==> src/rtl/sobel_mag_initiator.sv <==
// Sobel front end: loads a 3x3 window serially, computes Gx/Gy, drives the
// magnitude handshake with a stall timeout and hands the result downstream.
module sobel_mag_initiator #(
    parameter int unsigned START_HOLD = 2,
    parameter int unsigned TIMEOUT    = 64,
    parameter int unsigned TO_W       = 7
) (
    input  logic        clk,
    input  logic        rst_n,
    input  logic [7:0]  pix_in,
    input  logic        pix_valid,
    output logic        pix_ready,
    output logic [10:0] gx,
    output logic [10:0] gy,
    output logic        mag_start,
    input  logic        mag_valid,
    input  logic [7:0]  mag_in,
    output logic [7:0]  out_pix,
    output logic        out_valid,
    input  logic        out_ready,
    output logic        timeout_err,
    output logic        busy
);
    localparam int unsigned HW = $clog2(START_HOLD + 1);

    typedef enum logic [2:0] {S_LOAD, S_CALC, S_ISSUE, S_ARM, S_WAIT, S_OUTPUT} state_e;

    state_e          state_q, state_d;
    logic [3:0]      cnt_q, cnt_d;
    logic [7:0]      win_q [9];
    logic [7:0]      win_d [9];
    logic [10:0]     gx_q, gx_d, gy_q, gy_d;
    logic [TO_W-1:0] to_q, to_d;
    logic [HW-1:0]   hold_q, hold_d;
    logic [7:0]      out_pix_q, out_pix_d;
    logic            terr_q, terr_d;
    logic            pix_ready_q, pix_ready_d;
    logic            mag_start_q, mag_start_d;
    logic            out_valid_q, out_valid_d;
    logic            busy_q, busy_d;
    logic [10:0]     gx_pos, gx_neg, gy_pos, gy_neg;

    // Pixels zero-extended; 11-bit wraparound subtraction yields two's complement.
    always_comb begin
        gx_pos = {3'b0, win_q[2]} + {2'b0, win_q[5], 1'b0} + {3'b0, win_q[8]};
        gx_neg = {3'b0, win_q[0]} + {2'b0, win_q[3], 1'b0} + {3'b0, win_q[6]};
        gy_pos = {3'b0, win_q[6]} + {2'b0, win_q[7], 1'b0} + {3'b0, win_q[8]};
        gy_neg = {3'b0, win_q[0]} + {2'b0, win_q[1], 1'b0} + {3'b0, win_q[2]};
    end

    always_comb begin
        state_d   = state_q;
        cnt_d     = cnt_q;
        win_d     = win_q;
        gx_d      = gx_q;
        gy_d      = gy_q;
        to_d      = to_q;
        hold_d    = hold_q;
        out_pix_d = out_pix_q;
        terr_d    = terr_q;
        case (state_q)
            S_LOAD: begin
                if (pix_valid && pix_ready_q) begin
                    for (int unsigned i = 0; i < 9; i++) begin
                        if (cnt_q == 4'(i)) win_d[i] = pix_in;
                    end
                    if (cnt_q == 4'd8) begin
                        cnt_d   = '0;
                        state_d = S_CALC;
                    end else begin
                        cnt_d = cnt_q + 4'd1;
                    end
                end
            end
            S_CALC: begin
                gx_d    = gx_pos - gx_neg;
                gy_d    = gy_pos - gy_neg;
                hold_d  = '0;
                state_d = S_ISSUE;
            end
            S_ISSUE: begin
                if (hold_q == HW'(START_HOLD - 1)) state_d = S_ARM;
                else hold_d = hold_q + 1'b1;
            end
            S_ARM: begin
                to_d    = '0;
                state_d = S_WAIT;
            end
            S_WAIT: begin
                if (mag_valid) begin
                    out_pix_d = mag_in;
                    state_d   = S_OUTPUT;
                end else if (to_q == TO_W'(TIMEOUT - 1)) begin
                    out_pix_d = '0;
                    terr_d    = 1'b1;
                    state_d   = S_OUTPUT;
                end else begin
                    to_d = to_q + 1'b1;
                end
            end
            S_OUTPUT: begin
                if (out_ready) state_d = S_LOAD;
            end
            default: state_d = S_LOAD;
        endcase
        // Handshake outputs are registered from the next state so they are glitch-free.
        pix_ready_d = (state_d == S_LOAD);
        mag_start_d = (state_d == S_ISSUE);
        out_valid_d = (state_d == S_OUTPUT);
        busy_d      = (state_d != S_LOAD);
    end

    always_ff @(posedge clk or negedge rst_n) begin
        if (!rst_n) begin
            state_q     <= S_LOAD;
            cnt_q       <= '0;
            for (int unsigned i = 0; i < 9; i++) win_q[i] <= '0;
            gx_q        <= '0;
            gy_q        <= '0;
            to_q        <= '0;
            hold_q      <= '0;
            out_pix_q   <= '0;
            terr_q      <= 1'b0;
            pix_ready_q <= 1'b0;
            mag_start_q <= 1'b0;
            out_valid_q <= 1'b0;
            busy_q      <= 1'b0;
        end else begin
            state_q     <= state_d;
            cnt_q       <= cnt_d;
            win_q       <= win_d;
            gx_q        <= gx_d;
            gy_q        <= gy_d;
            to_q        <= to_d;
            hold_q      <= hold_d;
            out_pix_q   <= out_pix_d;
            terr_q      <= terr_d;
            pix_ready_q <= pix_ready_d;
            mag_start_q <= mag_start_d;
            out_valid_q <= out_valid_d;
            busy_q      <= busy_d;
        end
    end

    assign pix_ready   = pix_ready_q;
    assign gx          = gx_q;
    assign gy          = gy_q;
    assign mag_start   = mag_start_q;
    assign out_pix     = out_pix_q;
    assign out_valid   = out_valid_q;
    assign timeout_err = terr_q;
    assign busy        = busy_q;
endmodule

==> config.mk <==
export PLATFORM = asap7
export DESIGN_NAME = sobel_mag_initiator
export DESIGN_NICKNAME = d
export VERILOG_FILES = /design/src/rtl/sobel_mag_initiator.sv
export SDC_FILE = /design/constraint.sdc
export NUM_CORES = 1
export LEC_CHECK = 0
export BUFFER_PORTS_ARGS = -buffer_cell BUFx4_ASAP7_75t_R
export CORE_MARGIN = 3
export CORE_UTILIZATION = 55
export CORNER = BC
export DETAILED_ROUTE_END_ITERATION = 8
export HOLD_SLACK_MARGIN = 8.0
export PLACE_DENSITY = 0.76
export SLEW_MARGIN = 20
export SYNTH_ARGS = -nofsm -noshare
export SYNTH_HDL_FRONTEND = slang
export SYNTH_SLANG_ARGS = --single-unit
==> constraint.sdc <==
# times in ps, capacitances in fF
create_clock -name clk -period 1113 [get_ports clk]
set_input_delay 111.3 -clock clk [delete_from_list [all_inputs] [get_ports clk]]
set_output_delay 111.3 -clock clk [all_outputs]
set_load 3 [all_outputs]
==> results of run 1 <==
-- cell families after synthesis --
| logic type | count (synthesis) |
|---|---|
| AND/OR/NAND/NOR | 164 |
| buffers and inverters | 163 |
| AO/OA/AOI/OAI | 138 |
| flip-flops | 114 |
| adder cells (fa/ha/maj) | 80 |
| XOR/XNOR | 30 |
| other | 1 |
-- layout make-up --
class	count	area, sq um
fillers	867	60.55
multi-input cells	412	49.22
flip-flops and latches	114	43.22
repair buffers	57	6.255
inverters	135	5.905
clock buffers	27	5.205
tie cells	114	4.986
well taps	98	2.858
clock inverters	5	0.4082
-- worst max-delay path, delay by kind of cell, from the launching register on --
| family | cells | cell delay (ps) |
|---|---|---|
| fa+ha+maj | 6 | 205 |
| compound gates | 3 | 70 |
| buf+inv | 4 | 64 |
| flops | 1 | 48 |
| simple gates | 1 | 24 |
-- worst min-delay path by stage --
stage	slack [ps]	end	startpoint	cells past startpoint
6_report	38	timeout_err$_DFFE_PN0P_	timeout_err$_DFFE_PN0P_	1
5_1_grt	40	timeout_err$_DFFE_PN0P_	timeout_err$_DFFE_PN0P_	1
4_1_cts	39	timeout_err$_DFFE_PN0P_	timeout_err$_DFFE_PN0P_	1
3_5_place_dp	38	timeout_err$_DFFE_PN0P_	timeout_err$_DFFE_PN0P_	1
3_3_place_gp	38	timeout_err$_DFFE_PN0P_	timeout_err$_DFFE_PN0P_	1
2_1_floorplan	36	timeout_err$_DFFE_PN0P_	timeout_err$_DFFE_PN0P_	1
-- layout by cell type, fill, tap and decap left out, drive strengths merged, types with 17 or more instances in the layout --
| cell type | instances |
|---|---|
| AO21 | 46 |
| DFFASRHQN | 114 |
| MAJ | 17 |
| BUF | 84 |
| NAND2 | 60 |
| TIEHI | 114 |
| NOR2 | 33 |
| XNOR2 | 20 |
| FA | 63 |
| OA21 | 61 |
| INV | 140 |
-- layer usage --
layer | GRT usage (%) | wire [microns] | vias to the layer above
M2 | 13.30 | 658 | 3588
M3 | 12.19 | 957 | 374
M6 | 0 | 0 | 0
M4 | 2.644 | 231 | 37
M7 | 0 | 0 | -
M5 | 1.643 | 44 | 0
M1 | - | - | 2254
-- stage by stage --
stage / worst slack, ps / instance area (sq um)
4_1_cts: 692.5 / 117.4
6_report: 693.3 / 118.1
3_5_place_dp: 699.0 / 111.8
2_1_floorplan: 722.2 / 105.9
5_1_grt: 681.6 / 118.1
3_3_place_gp: 709.0 / 111.8
-- state kept, by name, indices dropped and copies added, names as in the netlist --
register and count:
mag_start 1, win_q 64, cnt_q 4, to_q 7
hold_q 2, out_valid 1, busy 1, state_q 3
pix_ready 1, gy 10, out_pix 8, timeout_err 1
gx 11
==> key figures, run 1 <==
Global routing
  – Largest net degree at the start of global routing: about 120
  – Total grt overflow: 0
  – First-pass GRT wire length: 3073 microns
  – Global Route Usage Sum: 6.112%
  – Vias in the first global route: 6058

Yosys
  – Top cells by area, synth: DFFASRHQNx1 43%, FAx1 13%, OA21x2 6.2%, INVx1 5.9%, NAND2x1 5.2%
  – Synth Cell Area: 100.9 sq um
  – Post-synth ARST share: 100.0%
  – Post-synth top area share: 42.81%
  – Xor and xnor fraction of the mapped netlist area: around 4.8%
  – Synth warn: 1
  – Register area share after synthesis: 42.81%
  – Synth area leader: DFFASRHQNx1
  – Synth Instances: 690
  – #FFs+latches synth: 114
  – List of most frequent post-synthesis cells: 135 x INVx1, 114 x DFFASRHQNx1, 63 x FAx1
  – Avg Inst Size Synth: 0.1463 sq um
  – Simple-gate share of the synthesized area: 14.81%
  – Combinational family with the most area after synthesis: adder cells
  – Main flop type after synthesis: DFFASRHQNx1
  – Yosys cell types: 35
  – Compound-cell area share of the yosys netlist: between 10% and 20%
  – Adder and majority gate portion of the synthesized area: 14.95%
  – Most common cell in the netlist: INVx1

Setup path
  – CP required: between 1000 and 1500 ps
  – FF-to-FF path depth: 14
  – CP peak stage delay: 52 ps
  – CP Max Fanout: 3
  – R2r endpoint: gy[10]$_DFFE_PN0P_
  – Critical R2R Launch: win_q[50]$_DFFE_PN0P_
  – Critical path class: reg -> reg
  – Critical Path Slowest Stage Cell: FAx1
  – CP Launch Type: flip-flop
  – R2R Setup Slk: 693 ps
  – Worst Setup SP: win_q[50]$_DFFE_PN0P_
  – Critical Path End Type: flip-flop
  – Crit path arrival time: approximately 470 ps
  – Setup crit end: gy[10]$_DFFE_PN0P_
  – Top cell by count, worst path: FAx1
  – Crit-path cells: INVx1 -> FAx1 -> INVx1 -> FAx1 -> FAx1 -> INVx1 -> FAx1 -> INVx1 -> FAx1 -> MAJx2 -> OA211x2 -> OR3x1 -> OA211x2 -> AO221x1

STA
  – Final Hold Fails: 0
  – RSZ-0062 raised after global routing: no
  – Slew headroom: 48.24%
  – Final-report max-slew violation count: 0
  – TNS Setup: 0 ps
  – Worst hold margin: between 30 and 40 ps
  – Fmax: between 2 and 2.5 GHz
  – Final Critical Period: 419.7 ps
  – Final Skew: 4.576 ps
  – Final setup viols: 0
  – Worst slew pin tran: 165.6 ps
  – Final Cycle Share: 37.70%

Floorplanning
  – Chip width: 19.55 microns
  – Initial core utilization: between 50% and 60%
  – Core ar.: 178.6 sq um
  – I/O pins: 56
  – Die H: 19.55 microns
  – Die area: 382.1 sq um
  – Rows: between 40 and 50

Routing
  – DRC viols: 0
  – DR WL/cell: 1.967 microns
  – DRT antenna net count: 0
  – Average vias per placed instance: roughly 6.5
  – DRT iter0 DRCs: roughly 200
  – WL final: between 1500 and 2000 microns
  – First-pass detailed-route iteration total: 4
  – DR vias: 6253

CTS
  – Clock sink count: 114
  – Number of gates resized after CTS: 0
  – Maximum clock path buffer count: 2
  – CTS tree: done
  – H-tree depth: 4
  – Post-CTS setup buffers: 0
  – Clock root cell: BUFx4
  – Total CTS buffers: 17
  – Hold Buf Count CTS: 0
  – Clock transition at path regs: about 10 ps
  – Worst-skew pair later-pin latency: approximately 62 ps

Placement
  – Port buffer count: between 50 and 60
  – Hpwl dp: 1443 microns
  – Routability cong.: 0.5739
  – Placed Cells: 928

Run
  – Max-cap violations: 0

Status
  – Status: finished, final reports clean

Worst hold path
  – Hold Crit Class: reg -> reg

Cells and area
  – Final core occ: 66.10%
  – Layout Nets: around 940
  – Share of layout cells above drive strength 1: 27.20%
  – Non-Filler Instances: 962
  – ANT cells: 0
  – Synthesis-to-layout area growth: 16.96%
Power of run 1 is not shown: default switching activity piles up to over one toggle a cycle in this logic, so the estimate is an artifact.
==> inputs of run 2 (changes only) <==
- ABC_AREA: unset -> 1
- clock period: 1113 -> 440 ps (I/O delays scaled with it)
==> run 2 against run 1 <==
Clock skew increased by 0.39 ps. Core utilization increased by 0.70 points. Non-clock buffer count increased by 20. Final area increased by 5.2%. Highest routed layer unchanged. Critical path type unchanged.
==> key figures, run 2 <==
Status
  – Status: finished, final reports clean

Global routing
  – First-pass GRT wire length: 3026 microns (-1.5%)
  – Largest net degree at the start of global routing: 115 (unchanged)
  – Vias in the first global route: 5899 (-2.6%)
  – Total grt overflow: 0 (unchanged)
  – Global Route Usage Sum: 5.942% (-0.17 points)
  – Gr busiest metal: M2
  – GR Util M3: 10.94% (-1.2 points)
  – Fraction of M2 tracks used by global routing: 14.56% (+1.3 points)
  – M4 Usage GRT: 1.963% (-0.68 points)

Setup path
  – CP Launch Type: flip-flop
  – CP required: 487 ps (-681 ps)
  – Critical Path End Type: flip-flop
  – Critical path class: reg -> reg
  – FF-to-FF path depth: 15 (+1)
  – R2R Setup Slk: 52 ps (-641 ps)
  – Setup crit end: gx[8]$_DFFE_PN0P_
  – R2r endpoint: gx[8]$_DFFE_PN0P_
  – Critical R2R Launch: win_q[18]$_DFFE_PN0P_
  – Worst Setup SP: win_q[18]$_DFFE_PN0P_
  – CP Max Fanout: 3 (unchanged)
  – Crit path arrival time: 435 ps (-40 ps)
  – CP peak stage delay: 58 ps (+6 ps)
  – Crit-path cells: INVx1 -> FAx1 -> INVx1 -> FAx1 -> FAx1 -> INVx1 -> FAx1 -> INVx1 -> FAx1 -> INVx1 -> NAND2x1 -> AOI21x1 -> AOI21x1 -> AND2x2 -> OAI21x1
  – Critical Path Slowest Stage Cell: FAx1

STA
  – Slew headroom: 59.95% (+12 points)
  – Worst slew pin tran: 128.2 ps (-37.47 ps)
  – Final Hold Fails: 0 (unchanged)
  – Final-report max-slew violation count: 0 (unchanged)
  – Fmax: 2.578 GHz (+8.2%)
  – Min setup slack post-route: 52.13 ps (-641.2 ps)
  – Final Critical Period: 387.9 ps (-31.78 ps)
  – Final Cycle Share: 88.15% (+50 points)
  – TNS Setup: 0 ps (unchanged)
  – RSZ-0062 raised after global routing: no
  – Final setup viols: 0 (unchanged)
  – Final Skew: 4.966 ps (+0.3904 ps)

Floorplanning
  – Chip width: 19.82 microns (+1.4%)
  – Die area: 392.8 sq um (+2.8%)
  – Core ar.: 185.9 sq um (+4.1%)
  – Die H: 19.82 microns (+1.4%)
  – I/O pins: 56 (unchanged)
  – Rows: 50 (+2.0%)
  – Initial core utilization: 56.51% (about the same)

Worst hold path
  – Hold Crit Class: in -> async

Run
  – Max-cap violations: 0 (unchanged)

Routing
  – First-pass detailed-route iteration total: 4 (unchanged)
  – DRC viols: 0 (unchanged)
  – DR vias: 6358 (+1.7%)
  – Average vias per placed instance: 6.073 (-6.6%)
  – DR WL/cell: 1.757 microns (-11%)
  – DRT iter0 DRCs: 154 (-24%)
  – WL final: 1840 microns (-2.7%)
  – DRT antenna net count: 0 (unchanged)

CTS
  – Post-CTS setup buffers: 0 (unchanged)
  – Number of gates resized after CTS: 0 (unchanged)
  – Clock root cell: BUFx4
  – H-tree depth: 4 (unchanged)
  – CTS tree: done
  – Total CTS buffers: 17 (unchanged)
  – Maximum clock path buffer count: 2 (unchanged)
  – Clock transition at path regs: 11 ps (about the same)
  – Clock sink count: 114 (unchanged)
  – Worst-skew pair later-pin latency: 63 ps (about the same)

Cells and area
  – Biggest register: win_q
  – Largest register FFs: 64 (unchanged)
  – Fill cells: 950 (+9.6%)
  – Layout Nets: 1019 (+9.0%)
  – Leading cell type in the layout, fill and taps excluded: INVx1
  – Synthesis-to-layout area growth: 18.21%
  – ANT cells: 0 (unchanged)
  – Share of layout cells above drive strength 1: 21.12% (-6.1 points)
  – Most frequent cells in the layout: 171 x INVx1, 114 x DFFASRHQNx1, 114 x TIEHIx1, 77 x NOR2x1, 63 x FAx1
  – Non-Filler Instances: 1047 (+8.8%)

Yosys
  – Top cells by area, synth: DFFASRHQNx1 41%, FAx1 12%, INVx1 7.1%, NOR2x1 6.4%, OAI21x1 5.6%
  – List of most frequent post-synthesis cells: 171 x INVx1, 114 x DFFASRHQNx1, 77 x NOR2x1
  – Main flop type after synthesis: DFFASRHQNx1
  – #FFs+latches synth: 114 (unchanged)
  – Register area share after synthesis: 41.14% (-1.7 points)
  – Synth area leader: DFFASRHQNx1
  – Post-synth ARST share: 100.0% (unchanged)
  – Yosys cell types: 33 (-5.7%)
  – Post-synth top area share: 41.14% (-1.7 points)
  – Most common cell in the netlist: INVx1
  – Avg Inst Size Synth: 0.1420 sq um (-3.0%)
  – Synth Cell Area: 105.0 sq um (+4.1%)
  – Synth warn: 1 (unchanged)
  – Synth Instances: 740 (+7.2%)

Placement
  – Hpwl dp: 1429 microns (-0.97%)
  – Placed Cells: 996 (+7.3%)
  – Pre-CTS setup slack: 55.71 ps (-643.3 ps)
  – Port buffer count: 55 (unchanged)
  – Routability cong.: 0.5618 (-2.1%)
## run 2: cell count changes after synthesis, moves of 16 or more
cell / previous run / this run
OAI21x1: 5 / 50
AOI21x1: 4 / 21
MAJx2: 17 / 1
OA21x2: 61 / 20
INVx1: 135 / 171
NOR2x1: 33 / 77
## run 2: through the flow
step / hold slack, ps / area, sq um / util, %
final: 6.419 / 124.2 / 66.80
after global placement: 35.95 / 117.1 / 62.99
after floorplan: 27.10 / 110.0 / -
after CTS: 10.16 / 123.8 / 66.59
after detailed placement: 36.11 / 117.1 / 62.99
after global routing: 8.432 / 124.2 / 66.80
## run 2: how the worst min path moves through the flow
stage	cells past startpoint	endpoint	from
CTS	3	out_valid$_DFF_PN0_	out_ready
global route	3	out_pix[1]$_DFFE_PN0P_	mag_in[1]
global placement	1	to_q[6]$_DFFE_PN0P_	to_q[6]$_DFFE_PN0P_
detailed placement	1	to_q[6]$_DFFE_PN0P_	to_q[6]$_DFFE_PN0P_
floorplan	0	busy$_DFF_PN0_	rst_n
finish	2	out_pix[1]$_DFFE_PN0P_	rst_n
## run 2: timing repair
item,CTS,global route
hold endpoints to repair,33,45
hold buffers,18,1
endpoints found under the setup margin,0,0
## run 2: critical path, delay by kind of cell, from the launching register on
| kind | cells | cell delay (ps) |
|---|---|---|
| flip-flops | 1 | 47 |
| adder cells (fa/ha/maj) | 5 | 180 |
| AO/OA/AOI/OAI | 3 | 35 |
| buffers and inverters | 5 | 77 |
| AND/OR/NAND/NOR | 2 | 31 |
## run 2: area by class of cell
type / instances / area (sq um) / share of cell area [%]
clock buffers: 25 / 4.899 / 3.945
inverters: 176 / 7.844 / 6.317
flip-flops and latches: 114 / 43.22 / 34.80
clock inverters: 6 / 0.4811 / 0.3875
repair buffers: 77 / 7.494 / 6.035
well taps: 100 / 2.916 / 2.348
tie cells: 114 / 4.986 / 4.015
multi-input cells: 435 / 52.34 / 42.15
## run 2: kinds of logic after synthesis
group	share of synthesized area [%]
DFF	41.14
buffers and inverters	8.994
other	0.04164
AOI/OAI and AO/OA	16.16
and+or+nand+nor	17.18
adders and majority gates	12.37
xor gates and xnor gates	4.122
## run 2: layer usage
metal	part of all wire (%)	wire, microns	vias to the layer above
M3	48	876	395
M2	38	708	3516
M5	3.5	65	0
M4	10	189	62
M6	0	0	0
M1	-	-	2385
M7	0	0	-
Power of run 2 is left out for the same reason.
==> inputs of run 3 (changes only) <==
- CELL_PAD_IN_SITES_DETAIL_PLACEMENT: unset -> 1
- CELL_PAD_IN_SITES_GLOBAL_PLACEMENT: unset -> 2
- CORE_UTILIZATION: 55 -> 45
- PLACE_DENSITY: 0.76 -> unset
- PLACE_DENSITY_LB_ADDON: unset -> 0.1
- clock period: 440 -> 480 ps (I/O delays scaled with it)
==> run 3 against run 2 <==
Sequential share of layout area decreased by 0.098 points. Cell count rose by 1.1%. Non-clock buffer count unchanged. Hold slack better by 6.1 ps. Routed wire length increased by 16%. Via count grew 2.5%. Final area grew 0.28%. Critical path depth fell by 1. Register-to-register slack improved by 37 ps. Worst setup slack improved by 37 ps. Clock skew fell by 0.88 ps. First-iteration DRC count is 22% higher.
==> key figures, run 3 (synthesis gave the netlist of run 2 again) <==
STA
  – Worst slew pin tran: 131.9 ps (+3.769 ps)
  – Final Cycle Share: 81.52% (-6.6 points)
  – Final Skew: 4.082 ps (-0.8842 ps)
  – Final setup viols: 0 (unchanged)
  – TNS Setup: 0 ps (unchanged)
  – Fmax: 2.556 GHz (-0.88%)
  – Min setup slack post-route: 88.70 ps (+36.57 ps)
  – Final-report max-slew violation count: 0 (unchanged)
  – Final Critical Period: 391.3 ps (+3.427 ps)
  – Final Hold Fails: 0 (unchanged)
  – RSZ-0062 raised after global routing: no
  – Slew headroom: 58.77% (-1.2 points)

Cells and area
  – Biggest register: win_q
  – Leading cell type in the layout, fill and taps excluded: INVx1
  – FF/Latch Area: 43.22 sq um (unchanged)
  – Most frequent cells in the layout: 171 x INVx1, 114 x DFFASRHQNx1, 114 x TIEHIx1, 77 x NOR2x1, 63 x FAx1
  – Multi-input gate area: 52.34 sq um (unchanged)
  – Share of layout cells above drive strength 1: 21.20% (+0.083 points)
  – ANT cells: 0 (unchanged)
  – Fill cells: 1549 (+63%)
  – Layout Nets: 1019 (unchanged)
  – Largest register FFs: 64 (unchanged)
  – Synthesis-to-layout area growth: 18.54%

Setup path
  – Worst Setup SP: win_q[2]$_DFFE_PN0P_
  – CP Launch Type: flip-flop
  – Worst path depth: 14 (-1)
  – Critical Path Slowest Stage Cell: FAx1
  – Critical Path End Type: flip-flop
  – Buf/Inv on CP: 4 (-1)
  – Top cell by count, worst path: FAx1
  – Crit-path cells: FAx1 -> INVx1 -> FAx1 -> FAx1 -> INVx1 -> FAx1 -> INVx1 -> FAx1 -> INVx1 -> NAND2x1 -> AOI21x1 -> AOI21x1 -> AND2x2 -> OAI21x1
  – Critical R2R Launch: win_q[2]$_DFFE_PN0P_
  – CP required: 527 ps (+40 ps)
  – Crit path arrival time: 438 ps (+3 ps)
  – CP Max Fanout: 3 (unchanged)
  – CP peak stage delay: 58 ps (about the same)
  – FF-to-FF path depth: 14 (-1)
  – CP top delay family: adder cells
  – Critical path class: reg -> reg
  – Setup crit end: gy[8]$_DFFE_PN0P_
  – R2R Setup Slk: 89 ps (+37 ps)
  – R2r endpoint: gy[8]$_DFFE_PN0P_

Global routing
  – First-pass GRT wire length: 3463 microns (+14%)
  – Largest net degree at the start of global routing: 115 (unchanged)
  – Vias in the first global route: 6462 (+9.5%)
  – Global Route Usage Sum: 5.911% (-0.031 points)
  – Total grt overflow: 0 (unchanged)

Routing
  – Average vias per placed instance: 6.163 (+1.5%)
  – DR WL/cell: 2.020 microns (+15%)
  – DR WL M4: 176 microns (-6.9%)
  – DRC viols: 0 (unchanged)
  – DRT iter0 DRCs: 188 (+22%)
  – DR vias: 6520 (+2.5%)
  – DRT antenna net count: 0 (unchanged)
  – Routed length on M2: 874 microns (+23%)
  – M3 WL: 1005 microns (+15%)
  – First-pass detailed-route iteration total: 3 (-1)
  – WL final: 2137 microns (+16%)

CTS
  – Total CTS buffers: 17 (unchanged)
  – Worst-skew pair later-pin latency: 62 ps (about the same)
  – CTS tree: done
  – Maximum clock path buffer count: 2 (unchanged)
  – Clock transition at path regs: 12 ps (about the same)
  – Clock root cell: BUFx4
  – Number of gates resized after CTS: 0 (unchanged)
  – Post-CTS setup buffers: 0 (unchanged)
  – Clock sink count: 114 (unchanged)
  – H-tree depth: 4 (unchanged)

Run
  – Max-cap violations: 0 (unchanged)

Worst hold path
  – Hold Crit Class: in -> async

Floorplanning
  – Die area: 452.8 sq um (+15%)
  – Die H: 21.28 microns (+7.4%)
  – Core ar.: 226.1 sq um (+22%)
  – Chip width: 21.28 microns (+7.4%)
  – I/O pins: 56 (unchanged)
  – Initial core utilization: 46.45% (-10 points)
  – Rows: 55 (+10%)

Status
  – Status: finished, final reports clean

Placement
  – Port buffer count: 55 (unchanged)
  – Routability cong.: 0.5519 (-1.8%)
  – Pre-CTS setup slack: 83.97 ps (+28.26 ps)
  – Hpwl dp: 1685 microns (+18%)
-- run 3: cell count changes in the layout (fill, tap and decap cells not counted) --
cell,before,now
BUFx12,4,1
BUFx16f,1,2
BUFx2,20,19
BUFx3,2,1
BUFx8,3,1
CKINVDCx5p33,0,1
INVx3,4,2
INVx4,2,5
INVx5,2,7
-- run 3: final cells by class --
cell class / count / area share [%]
inverters: 176 / 6.299
well taps: 110 / 2.576
clock buffers: 19 / 3.032
multi-input cells: 435 / 42.03
repair buffers: 77 / 6.205
flip-flops and latches: 114 / 34.70
clock inverters: 13 / 1.147
tie cells: 114 / 4.004
-- run 3: through the flow --
stage	instance area, sq um	hold WS [ps]	util [%]	instances
after floorplan	110.0	31.10	-	853
after global placement	117.3	36.14	51.87	1005
after detailed placement	117.3	36.67	51.87	1005
after CTS	123.7	8.147	54.72	1054
after global routing	124.5	12.68	55.07	1058
final	124.5	12.50	55.07	1058
-- run 3: repair_timing --
action,in CTS,in global routing
hold buffers,17,2
hold endpoints to repair,25,36
setup endpoints to repair,0,0
-- run 3: metal layers --
| layer | share of wire, % | global-route usage (%) |
|---|---|---|
| M7 | 0 | 0 |
| M6 | 0 | 0 |
| M5 | 3.8 | 1.953 |
| M4 | 8.2 | 1.944 |
| M3 | 47 | 11.14 |
| M2 | 41 | 13.87 |
-- run 3: worst min-delay path by stage --
stage | startpoint | cells past startpoint | end
3_3_place_gp | to_q[6]$_DFFE_PN0P_ | 1 | to_q[6]$_DFFE_PN0P_
6_report | rst_n | 3 | gy[9]$_DFFE_PN0P_
2_1_floorplan | rst_n | 0 | busy$_DFF_PN0_
3_5_place_dp | to_q[6]$_DFFE_PN0P_ | 1 | to_q[6]$_DFFE_PN0P_
4_1_cts | pix_in[0] | 2 | win_q[0]$_DFFE_PN0P_
5_1_grt | mag_in[0] | 3 | out_pix[0]$_DFFE_PN0P_
-- run 3: worst reg2reg max path, stage by stage (launching register included) --
cell	delay, ps
DFFASRHQNx1	57
FAx1	44
INVx1	14
FAx1	53
FAx1	58
INVx1	16
FAx1	22
INVx1	15
FAx1	15
INVx1	15
NAND2x1	12
AOI21x1	14
AOI21x1	14
AND2x2	20
OAI21x1	8
Power of run 3 is left out for the same reason.
